<file path="config.mk">
export PLATFORM = ihp-sg13g2
export DESIGN_NAME = microsequencer
export DESIGN_NICKNAME = d
export VERILOG_FILES = /design/src/rtl/microsequencer.sv
export SDC_FILE = /design/constraint.sdc
export NUM_CORES = 1
export LEC_CHECK = 0
export BUFFER_PORTS_ARGS = -buffer_cell sg13g2_buf_4
export CORE_AREA = 30 30 93 96
export CTS_CLUSTER_DIAMETER = 30
export DETAILED_ROUTE_END_ITERATION = 10
export DIE_AREA = 0 0 123 126
export PLACE_DENSITY = 0.76
export SYNTH_ARGS = -nofsm -noshare
export SYNTH_HDL_FRONTEND = slang
export SYNTH_SLANG_ARGS = --single-unit
</file>
<file path="constraint.sdc">
create_clock -name clk -period 4 [get_ports clk]
set_clock_uncertainty 0.15 [all_clocks]
set_input_delay 0.6 -clock clk [delete_from_list [all_inputs] [get_ports clk]]
set_output_delay 0.6 -clock clk [all_outputs]
set_load 0.01 [all_outputs]
</file>
<file path="src/rtl/microsequencer.sv">
// rtl/microsequencer.sv - next-address sequencer for the microprogrammed control unit
// Optional feature macro: USEQ_STACK_EN (micro-subroutine return stack, mode 111, us_push)
module microsequencer #(
    parameter int                ADDR_W      = 8,
    parameter int                NCOND       = 4,
    parameter int                STACK_DEPTH = 4,
    parameter logic [ADDR_W-1:0] RESET_ADDR  = '0
) (
    input  logic                             clk,
    input  logic                             rst_n,
    input  logic [ADDR_W-1:0]                enc_addr,
    input  logic [ADDR_W-1:0]                cr,
    input  logic [2:0]                       n_sel,
    input  logic [$clog2(NCOND)-1:0]         cond_sel,
    input  logic                             inv,
    input  logic [NCOND-1:0]                 cond,
    input  logic                             us_push,
    input  logic                             stall,
    output logic [ADDR_W-1:0]                uaddr,
    output logic [ADDR_W-1:0]                next_uaddr,
    output logic [$clog2(STACK_DEPTH):0]     stk_depth,
    output logic                             stk_err
);

    localparam int                SD_W     = $clog2(STACK_DEPTH) + 1;
    localparam logic [ADDR_W-1:0] ADDR_ONE = ADDR_W'(1);

    logic              c;
    logic [ADDR_W-1:0] inc;
    logic              take_cr;
    logic              do_pop;

    assign c   = cond[cond_sel] ^ inv;
    assign inc = uaddr + ADDR_ONE;

`ifdef USEQ_STACK_EN
    localparam int               IDX_W  = (STACK_DEPTH > 1) ? $clog2(STACK_DEPTH) : 1;
    localparam logic [SD_W-1:0]  SD_ONE = SD_W'(1);
    localparam logic [SD_W-1:0]  SD_FULL = SD_W'(STACK_DEPTH);

    logic [ADDR_W-1:0] stack_mem [STACK_DEPTH];
    logic [SD_W-1:0]   depth;
    logic              err;
    logic              stk_empty;
    logic              stk_full;
    logic              push_req;
    logic [IDX_W-1:0]  top_idx;
    logic [IDX_W-1:0]  wr_idx;

    assign stk_empty = (depth == '0);
    assign stk_full  = (depth == SD_FULL);
    assign top_idx   = IDX_W'(depth - SD_ONE);
    assign wr_idx    = IDX_W'(depth);
    assign push_req  = us_push & take_cr;
    assign stk_depth = depth;
    assign stk_err   = err;
`else
    logic unused_nostack;

    // Without the stack, us_push has no effect; tie the stack status off.
    assign unused_nostack = us_push;
    assign stk_depth      = '0;
    assign stk_err        = 1'b0;
`endif

    // Next-address decode from the mode field and the selected condition.
    always_comb begin
        next_uaddr = RESET_ADDR;
        take_cr    = 1'b0;
        do_pop     = 1'b0;
        case (n_sel)
            3'b000: next_uaddr = enc_addr;
            3'b001: next_uaddr = RESET_ADDR;
            3'b010: begin
                next_uaddr = cr;
                take_cr    = 1'b1;
            end
            3'b011: next_uaddr = inc;
            3'b100: begin
                next_uaddr = c ? cr : enc_addr;
                take_cr    = c;
            end
            3'b101: begin
                next_uaddr = c ? cr : inc;
                take_cr    = c;
            end
            3'b110: next_uaddr = c ? inc : uaddr;
            default: begin
`ifdef USEQ_STACK_EN
                do_pop     = 1'b1;
                next_uaddr = stk_empty ? RESET_ADDR : stack_mem[top_idx];
`else
                next_uaddr = RESET_ADDR;
`endif
            end
        endcase
    end

    // Current microaddress register; stall freezes it.
    always_ff @(posedge clk or negedge rst_n) begin
        if (!rst_n) begin
            uaddr <= RESET_ADDR;
        end else if (!stall) begin
            uaddr <= next_uaddr;
        end
    end

`ifdef USEQ_STACK_EN
    // Stack occupancy and sticky error; overflow drops the push, underflow pops nothing.
    always_ff @(posedge clk or negedge rst_n) begin
        if (!rst_n) begin
            depth <= '0;
            err   <= 1'b0;
        end else if (!stall) begin
            if (push_req) begin
                if (stk_full) begin
                    err <= 1'b1;
                end else begin
                    depth <= depth + SD_ONE;
                end
            end else if (do_pop) begin
                if (stk_empty) begin
                    err <= 1'b1;
                end else begin
                    depth <= depth - SD_ONE;
                end
            end
        end
    end

    // Return-address storage; contents are don't-care after reset.
    always_ff @(posedge clk) begin
        if (!stall && push_req && !stk_full) begin
            stack_mem[wr_idx] <= inc;
        end
    end
`else
    logic unused_pop;

    // Pop requests have no target without the stack.
    assign unused_pop = do_pop ^ take_cr;
`endif

endmodule

</file>
==> impl_results.md, run 1 <==
* Hold-fix buffers, CTS at 0
* Final hold violations at 0
* Gpl congestion at 0.5505
* Biggest regs: uaddr (8)
* Cell area after placement at 0.002266 mm2
* Max-fanout violation count at 0
* Cell Pwr Density at 135.5 mW/mm2
* Slowest library cell on the worst path: o21ai_1
* Cells after Synth at 125
* TritonCTS clock tree: built
* Final Cycle Share at 0.6841
* Gr usage total at 0.04278
* # nets final at 201
* Initial antenna violation count at 0
* Setup TNS at 0 ps
* Synthesized area per cell at 13.21 um2
* # IOs at 50
* Number of global-route vias before repair at 1080
* Simple-Gate Fraction of Synth Area at 0.2759
* XOR/XNOR Fraction of Synth Area at 0.08792
* Nature of the critical path startpoint: input port
* Post-synthesis compound-gate area fraction at 0.2131
* Crit Path Max Fanout at 7
* N_taps at 0
* Clock slew at reported path FFs at 50 ps
* Starting Density at 0.4118
* Final min period at 2736 ps
* Largest net degree at the start of global routing at 9
* Fmax at 365.5 MHz
* Std cell rows at 17
* CP Capture Type: output port
* Netlist cell types at 28
* Clock Tree Buf Depth at 2
* First-pass GRT wire length at 7502 um
* Layout Utilization at 0.5719
* Critical path class: in -> out
* Core area at 0.004010 mm2
* # DRC at 0
* Largest Register: uaddr
* H-Tree Depth at 1
* Die ar. at 0.01550 mm2
* Share of post-route cells with drive strength above 1 at 0.2840
* Fillers at 232
* Via count at 1045
* Die W at 123 um
* FF/Latch Area at 391.9 um2
* TritonCTS Buffers at 3
* Largest family of logic cells by synthesized area: simple AND/OR/NAND/NOR gates
* Final Max Slew Viols at 0
* Register bit count reported by yosys at 8
* Final setup margin at 1264 ps
* N_diodes at 0
* VDD IR-drop max at 0.0005146 V
* Post-Syn Area at 0.001651 mm2
* Clk sinks at 8
* Critical Path AT at 1990 ps
* I/O Buffers at 44
* Critical path data required time at 3250 ps
* Routed WL at 5002 um
* Status: completed
* Gr ovfl total at 0
* Measured slew at the worst slew-check pin at 586.9 ps
* Worst Hold Class: reg -> reg
* Pre-antenna DRT Iters at 4
* Initial DRC Count at 44
* Critical-path cell list: buf_4 > mux4_1 > xnor2_1 > o21ai_1 > a22oi_1 > o21ai_1 > buf_4
* Slowest cell delay on critical path at 440 ps
* Slew HR at 0.7660
* Finish-stage setup viols at 0
* Yosys warns at 1
* Post-synthesis sequential area ratio at 0.2374
* Synth-to-layout area growth at 38.90%
* Resized Gates After CTS at 0
* Footprint of the multi-input gates at 0.001156 mm2
* Setup Buffers After CTS at 0
* RSZ-0062 raised after global routing: false
* Worst skew pair latency at 150 ps
* Root Driver: buf_2
* LEAKAGE at 0.1227 uW
* Post-place setup slack at 1273 ps
* Routed wire per std cell at 29.60 um
* Post-detail-place hpwl at 4271 um
* Largest register FFs at 8
* Max Cap Violations at 0
* Fin area at 0.002293 mm2
* Post-route ant nets at 0
* Vias/cell at 6.183
* Die Y at 126 um
* Post-synthesis mux area share at 0.1231
==> layer usage <==
| metal | part of all wire | wire length, um | global-route usage | vias up |
|---|---|---|---|---|
| Metal5 | 0 | 0 | 0 | - |
| Metal4 | 0.014 | 71 | 0 | 0 |
| Metal3 | 0.48 | 2408 | 0.07069 | 23 |
| Metal2 | 0.50 | 2522 | 0.1046 | 482 |
| Metal1 | - | - | - | 540 |
==> Yosys cell counts <==
library cell / count / share of area
nor2_1: 7 / 0.031
buf_1: 9 / 0.040
tielo: 1 / 0.0044
and4_1: 2 / 0.018
mux2_2: 1 / 0.012
dfrbpq_1: 8 / 0.24
mux4_1: 1 / 0.023
buf_2: 1 / 0.0055
nand2_1: 9 / 0.040
or2_1: 2 / 0.011
xnor2_1: 4 / 0.035
nor2b_1: 3 / 0.016
nand2b_1: 5 / 0.027
nand3_1: 5 / 0.027
and3_1: 1 / 0.0077
a21o_1: 1 / 0.0077
a22oi_1: 6 / 0.039
xor2_1: 6 / 0.053
a221oi_1: 7 / 0.062
and2_1: 5 / 0.027
a21oi_1: 7 / 0.038
o21ai_1: 12 / 0.066
inv_1: 4 / 0.013
nor3_1: 2 / 0.011
mux2_1: 8 / 0.088
or3_1: 1 / 0.0077
nand3b_1: 5 / 0.038
nand4_1: 2 / 0.013
==> through the flow <==
step	total power, uW	cells	hold slack, ps
floorplan	210.4	128	208.2
global placement	278.9	166	191.3
detailed placement	282.1	166	194.7
CTS	313.2	169	208.3
global route	329.4	169	228.1
finish	310.8	169	207.6
==> logic make-up (layout without fill, tap and decap cells) <==
kind of cell	count (synthesis)	in the layout
AOI/OAI and AO/OA	33	33
muxes	10	10
buffers and inverters	14	55
xor gates and xnor gates	10	10
DFF	8	8
and+or+nand+nor	49	49
other	1	4
==> path summary, 6_finish.rpt <==
| path | from | end | slack, ps | cells past startpoint |
|---|---|---|---|---|
| worst max-delay path | cond_sel[0] | next_uaddr[0] | 1260 | 7 |
| worst min-delay path | uaddr[0] | uaddr[0] | 210 | 1 |
| worst max register to register | uaddr[3] | uaddr[6] | 2570 | 6 |
| worst min register to register | uaddr[0] | uaddr[0] | 210 | 1 |
| max in group asynchronous | rst_n | uaddr[5] | 3160 | 1 |
| min in group asynchronous | rst_n | uaddr[1] | 520 | 1 |
==> worst max-delay path, delay by kind of cell <==
family                 cells  cell delay (ps)
XOR/XNOR                   1              230
buffers and inverters      2              220
multiplexers               1              240
AO/OA/AOI/OAI              3              700
==> final cells by class <==
cell class,count,area share
clock buffers,3,0.01187
tie cells,4,0.01266
multi-input cells,102,0.5040
repair buffers,48,0.2911
flip-flops and latches,8,0.1709
inverters,4,0.009494
==> placed cells by master, fill, tap and decap left out, types with 2 or more instances in the layout <==
master / Yosys / final
nor2_1: 7 / 7
a21oi_1: 7 / 7
dfrbpq_1: 8 / 8
nand2b_1: 5 / 5
nand3b_1: 5 / 5
xnor2_1: 4 / 4
and4_1: 2 / 2
mux2_1: 8 / 8
a221oi_1: 7 / 7
nand2_1: 9 / 9
inv_1: 4 / 4
nor2b_1: 3 / 3
nand3_1: 5 / 5
buf_4: 0 / 44
tielo: 1 / 4
and2_1: 5 / 5
a22oi_1: 6 / 6
buf_2: 1 / 3
xor2_1: 6 / 6
nand4_1: 2 / 2
or2_1: 2 / 2
o21ai_1: 12 / 12
nor3_1: 2 / 2
buf_1: 9 / 4
==> report_power, final <==
part	switching (uW)	total (uW)	internal [uW]
Clock	17.3	32.2	14.8
Combinational	59.6	134	74.0
Sequential	15.9	145	129
Total	92.8	311	218
Note: power is estimated with default switching activity, not from simulation.
==> run 2: changes to the inputs <==
clock period = 2.8 ns   (was 4 ns; I/O delays follow)
==> run 2 against run 1 <==
Compared with the run above:
- sequential power increased by 43%
- setup slack got worse by 820 ps
- via count decreased by 0.19%
- combinational power increased by 42%
- wire length is 1.3% higher
- die area unchanged
- clock power grew 42%
- non-clock buffer count increased by 1
- final cell count up 0.59%
- total power up 43%
- utilization up 0.18 points
- clock-buffer cell count is the same
- largest cell class unchanged
- largest power group unchanged
==> impl_results.md, run 2 (synthesis results as in run 1) <==
* N_taps at 0 (unchanged)
* RSZ-0062 raised after global routing: false (unchanged)
* Clk sinks at 8 (unchanged)
* N_diodes at 0 (unchanged)
* Largest net degree at the start of global routing at 9 (unchanged)
* Synth-to-layout area growth at 39.34% (was 38.90%)
* Finish-stage setup viols at 0 (unchanged)
* Setup Buffers After CTS at 0 (unchanged)
* DRT Metal2 WL at 2591 um (was 2522 um)
* Post-route ant nets at 0 (unchanged)
* Net switching share of the total power at 0.2985 (was 0.2986)
* Grt Metal4 use at 0 (unchanged)
* GRT Metal3 Usage at 0.07181 (was 0.07069)
* Gr ovfl total at 0 (unchanged)
* Final min period at 2351 ps
* Metal2 track demand over resource at 0.1052 (was 0.1046)
* Fillers at 243 (was 232)
* Metal3 wire length at 2419 um (was 2408 um)
* Metal4 WL at 57 um (was 71 um)
* Nature of the critical path startpoint: input port (unchanged)
* Reg2Reg Capture Point: uaddr[6] (unchanged)
* Setup TNS at 0 ps (unchanged)
* Post-route insts no fill at 170 (was 169)
* Via count at 1043 (was 1045)
* Slowest library cell on the worst path: o21ai_1 (unchanged)
* Clock power share at 0.103 (was 0.104)
* Die W at 123 um (unchanged)
* Gr usage total at 0.04323 (was 0.04278)
* Routed WL at 5068 um (was 5002 um)
* LEAKAGE at 0.1201 uW (was 0.1227 uW)
* Worst skew pair latency at 150 ps (about the same)
* Routed wire per std cell at 29.81 um (was 29.60 um)
* Layout Utilization at 0.5738 (was 0.5719)
* Hold endpoint: uaddr[7] (was uaddr[0])
* Resized Gates After CTS at 0 (unchanged)
* TritonCTS clock tree: built (unchanged)
* Clock slew at reported path FFs at 50 ps (about the same)
* Final hold violations at 0 (unchanged)
* Critical path data required time at 2230 ps (was 3250 ps)
* # nets final at 202 (was 201)
* Largest register FFs at 8 (unchanged)
* Crit Path Max Fanout at 7 (unchanged)
* Pre-antenna DRT Iters at 4 (unchanged)
* Part of the power in combinational logic at 0.428 (was 0.430)
* H-Tree Depth at 1 (unchanged)
* Sequential share of power at 0.469 (was 0.466)
* Final Max Slew Viols at 0 (unchanged)
* I/O Buffers at 44 (unchanged)
* # IOs at 50 (unchanged)
* Initial DRC Count at 64 (was 44)
* Gpl congestion at 0.5539 (was 0.5505)
* Status: completed (unchanged)
* Max Cap Violations at 0 (unchanged)
* Biggest regs: uaddr (8) (unchanged)
* Initial antenna violation count at 0 (unchanged)
* Critical Path AT at 1780 ps (was 1990 ps)
* Die Y at 126 um (unchanged)
* Final setup margin at 448.6 ps (was 1264 ps)
* Footprint of the multi-input gates at 0.001156 mm2 (unchanged)
* Switching power total at 132.6 uW (was 92.79 uW)
* GR peak layer: Metal2 (unchanged)
* Starting Density at 0.4118 (unchanged)
* Post-place setup slack at 450.9 ps (was 1273 ps)
* Std cell rows at 17 (unchanged)
* Final Cycle Share at 0.8398
* Most common cell after layout, fill and taps aside: buf_4 (unchanged)
* Worst hold path depth at 1 (unchanged)
* Most frequent cells in the layout: 44 x buf_4, 12 x o21ai_1, 9 x nand2_1 (unchanged)
* Post-detail-place hpwl at 4401 um (was 4271 um)
* Root Driver: buf_2 (unchanged)
* Number of global-route vias before repair at 1055 (was 1080)
* CP Capture Type: output port (unchanged)
* Cell Pwr Density at 193.1 mW/mm2 (was 135.5 mW/mm2)
* Critical path class: in -> out (unchanged)
* Core area at 0.004010 mm2 (unchanged)
* R2R Path Start: uaddr[3] (unchanged)
* # DRC at 0 (unchanged)
* Clock Tree Buf Depth at 2 (unchanged)
* VDD IR-drop max at 0.001149 V (was 0.0005146 V)
* First-pass GRT wire length at 7516 um (was 7502 um)
* Hold wc startpoint: uaddr[7] (was uaddr[0])
* Vias/cell at 6.135 (was 6.183)
* TritonCTS Buffers at 3 (unchanged)
* Worst R2R Setup Slack at 1360 ps (was 2570 ps)
* Slew HR at 0.8346 (was 0.7660)
* Critical-path cell list: buf_4 > mux4_1 > xnor2_1 > o21ai_1 > a22oi_1 > o21ai_1 > buf_4 (unchanged)
* Measured slew at the worst slew-check pin at 414.6 ps (was 586.9 ps)
* Hold-fix buffers, CTS at 0 (unchanged)
* Fmax at 425.3 MHz
* Worst Hold Class: reg -> reg (unchanged)
* Internal at 311.5 uW (was 217.9 uW)
* FF/Latch Area at 391.9 um2 (unchanged)
* Die ar. at 0.01550 mm2 (unchanged)
* FF-to-FF path depth at 6 (unchanged)
* Max-fanout violation count at 0 (unchanged)
* Slowest cell delay on critical path at 410 ps (was 440 ps)
* Largest Register: uaddr (unchanged)
* Share of post-route cells with drive strength above 1 at 0.2824 (was 0.2840)
* Placed Cells at 167 (was 166)
==> run 2: area by class of cell <==
type,count,area share
flip-flops and latches,8,0.1703
repair buffers,49,0.2934
clock buffers,3,0.01183
multi-input cells,102,0.5024
tie cells,4,0.01262
inverters,4,0.009464
==> run 2: power groups by stage <==
stage / combinational (uW) / clock (uW) / sequential [uW]
after global routing: 208 / 48.9 / 211
after floorplan: 92.3 / 0 / 208
after CTS: 193 / 45.3 / 209
after detailed placement: 192 / 0 / 211
after global placement: 189 / 0 / 210
final: 190 / 45.8 / 208
==> run 2: routing by layer <==
metal,part of all wire,vias to the layer above
Metal3,0.48,18
Metal2,0.51,478
Metal4,0.011,0
Metal5,0,-
Metal1,-,547
==> run 2: worst max path at each step <==
stage | startpoint | to | slack, ps | cells past startpoint
floorplan | cond_sel[0] | next_uaddr[6] | 880 | 5
global placement | cond_sel[0] | next_uaddr[0] | 450 | 7
detailed placement | cond_sel[0] | next_uaddr[0] | 450 | 7
CTS | cond_sel[0] | next_uaddr[0] | 450 | 7
global route | cond_sel[0] | next_uaddr[0] | 320 | 7
finish | cond_sel[0] | next_uaddr[0] | 450 | 7
==> run 2: critical path: cells and delay by family <==
family	cells	cell delay, ps
XOR/XNOR	1	230
multiplexers	1	250
buffers and inverters	2	220
AO/OA/AOI/OAI	3	670
==> run 2: through the flow <==
step,hold slack (ps),area (um2),total power [uW]
global route,241.7,2301,467.6
floorplan,208.2,1673,300.5
CTS,228.2,2301,447.0
global placement,208.4,2273,398.9
finish,224.9,2301,444.3
detailed placement,214.5,2273,403.0
==> run 3: changes to the inputs <==
clock period = 2.5 ns   (was 2.8 ns; I/O delays follow)
==> run 3 against run 2 <==
Compared with the run above:
- sequential cell count unchanged
- sequential share of layout area decreased by 0.11 points
- global-route usage about the same
- setup slack got worse by 33 ps
- clock-buffer cell count unchanged
- die area unchanged
- combinational power increased by 14%
- hold slack got worse by 32 ps
- first-iteration DRC count decreased by 22%
- clock power increased by 16%
- highest routed layer unchanged
==> impl_results.md, run 3 (synthesis results as in run 1) <==
* Synth-to-layout area growth at 40.22% (was 39.34%)
* Routed wire per std cell at 29.50 um (was 29.81 um)
* Pre-antenna DRT Iters at 4 (unchanged)
* Placed Cells at 169 (was 167)
* Metal2 track demand over resource at 0.1052 (unchanged)
* Nature of the critical path startpoint: input port (unchanged)
* Core area at 0.004010 mm2 (unchanged)
* GR peak layer: Metal2 (unchanged)
* Die Y at 126 um (unchanged)
* Number of global-route vias before repair at 1048 (was 1055)
* Hold wc startpoint: uaddr[4] (was uaddr[7])
* Die ar. at 0.01550 mm2 (unchanged)
* I/O Buffers at 44 (unchanged)
* Slowest library cell on the worst path: mux4_1 (was o21ai_1)
* Std cell rows at 17 (unchanged)
* Largest register FFs at 8 (unchanged)
* Most common cell after layout, fill and taps aside: buf_4 (unchanged)
* LEAKAGE at 0.1191 uW (was 0.1201 uW)
* Worst Hold Class: reg -> reg (unchanged)
* Hold-fix buffers, CTS at 0 (unchanged)
* Cell area after placement at 0.002288 mm2 (was 0.002273 mm2)
* Grt Metal4 use at 0.003585 (was 0)
* Root Driver: buf_2 (unchanged)
* FF-to-FF path depth at 6 (unchanged)
* Biggest regs: uaddr (8) (unchanged)
* Via count at 1054 (was 1043)
* Status: completed (unchanged)
* TritonCTS Buffers at 3 (unchanged)
* Fin area at 0.002315 mm2 (was 0.002301 mm2)
* Measured slew at the worst slew-check pin at 305.6 ps (was 414.6 ps)
* Gr ovfl total at 0 (unchanged)
* Post-route insts no fill at 172 (was 170)
* Crit Path Max Fanout at 6 (was 7)
* Worst R2R Setup Slack at 1080 ps (was 1360 ps)
* Largest net degree at the start of global routing at 9 (unchanged)
* Hold slack final at 193.4 ps (was 224.9 ps)
* Fmax at 479.8 MHz
* TritonCTS clock tree: built (unchanged)
* Critical path class: in -> out (unchanged)
* Post-route ant nets at 0 (unchanged)
* Reg2Reg Capture Point: uaddr[6] (unchanged)
* Clk sinks at 8 (unchanged)
* CP Capture Type: output port (unchanged)
* Critical-path cell list: buf_4 > mux4_1 > xnor2_1 > buf_1 > mux2_2 > o21ai_1 > nand4_1 > buf_4 (was buf_4 > mux4_1 > xnor2_1 > o21ai_1 > a22oi_1 > o21ai_1 > buf_4)
* Final min period at 2084 ps
* Gpl congestion at 0.5626 (was 0.5539)
* Critical path origin: cond_sel[0] (unchanged)
* Slew HR at 0.8781 (was 0.8346)
* Cell Pwr Density at 217.2 mW/mm2 (was 193.1 mW/mm2)
* Max-fanout violation count at 0 (unchanged)
* R2R Path Start: uaddr[3] (unchanged)
* Critical Path AT at 1560 ps (was 1780 ps)
* # IOs at 50 (unchanged)
* Crit path top cell by count: buf_4
* Slowest cell delay on critical path at 240 ps (was 410 ps)
* Largest Register: uaddr (unchanged)
* VDD IR-drop max at 0.001485 V (was 0.001149 V)
* Initial antenna violation count at 0 (unchanged)
* N_diodes at 0 (unchanged)
* Routed WL at 5074 um (was 5068 um)
* Critical path data required time at 1980 ps (was 2230 ps)
* Share of post-route cells with drive strength above 1 at 0.2791 (was 0.2824)
* Setup TNS at 0 ps (unchanged)
* GRT Metal3 Usage at 0.07024 (was 0.07181)
* Post-detail-place hpwl at 4348 um (was 4401 um)
* Setup Buffers After CTS at 0 (unchanged)
* N_taps at 0 (unchanged)
* Resized Gates After CTS at 0 (unchanged)
* Most frequent cells in the layout: 44 x buf_4, 12 x o21ai_1, 9 x nand2_1 (unchanged)
* Vias/cell at 6.128 (was 6.135)
* Initial DRC Count at 50 (was 64)
* Die W at 123 um (unchanged)
* Worst Setup EP: next_uaddr[6] (was next_uaddr[0])
* First-pass GRT wire length at 7372 um (was 7516 um)
* # DRC at 0 (unchanged)
* Finish-stage setup viols at 0 (unchanged)
* Final Max Slew Viols at 0 (unchanged)
* Max Cap Violations at 0 (unchanged)
* Worst skew pair latency at 160 ps (was 150 ps)
* H-Tree Depth at 1 (unchanged)
* Clock slew at reported path FFs at 50 ps (about the same)
* # nets final at 204 (was 202)
* Final hold violations at 0 (unchanged)
* Final Cycle Share at 0.8337
* Gr usage total at 0.04355 (was 0.04323)
* RSZ-0062 raised after global routing: false (unchanged)
* Starting Density at 0.4118 (unchanged)
* Clock Tree Buf Depth at 2 (unchanged)
[run 3: cell types whose count changed in the layout (fill, tap and decap cells not counted), sizes merged]
| cell | previous run | this run |
|---|---|---|
| buf | 52 | 54 |
[run 3: worst min path at each step]
stage,end,cells past startpoint
after floorplan,uaddr[7],1
after global placement,uaddr[4],1
after global routing,uaddr[4],1
after CTS,uaddr[4],1
after detailed placement,uaddr[4],1
final,uaddr[4],1
[run 3: cell type report]
cell class | instances | area [um2]
fillers | 244 | 1695
multi-input cells | 102 | 1156
repair buffers | 51 | 689.5
flip-flops and latches | 8 | 391.9
tie cells | 4 | 29.03
clock buffers | 3 | 27.22
inverters | 4 | 21.77
[run 3: layer usage]
| metal | routed length (um) | vias to the layer above | share of wire |
|---|---|---|---|
| Metal3 | 2364 | 10 | 0.47 |
| Metal2 | 2641 | 493 | 0.52 |
| Metal5 | 0 | - | 0 |
| Metal1 | - | 551 | - |
| Metal4 | 68 | 0 | 0.013 |
[run 3: stage by stage]
stage               worst slack, ps    util  power (uW)
floorplan                     673.5       -       336.6
global placement              445.0  0.5706       448.1
detailed placement            418.8  0.5706       452.9
CTS                           414.0  0.5774       506.2
global route                  338.3  0.5774       531.8
finish                        415.8  0.5774       502.8
[run 3: critical path, delay by kind of cell]
kind / cells / cell delay, ps
AND/OR/NAND/NOR: 1 / 170
multiplexers: 2 / 450
AO/OA/AOI/OAI: 1 / 100
XOR/XNOR: 1 / 100
buffers and inverters: 3 / 360
[run 3: where the power goes]
group	internal [uW]	switching (uW)
Clock	23.8	29.4
Sequential	206	26.3
Combinational	120	97.0
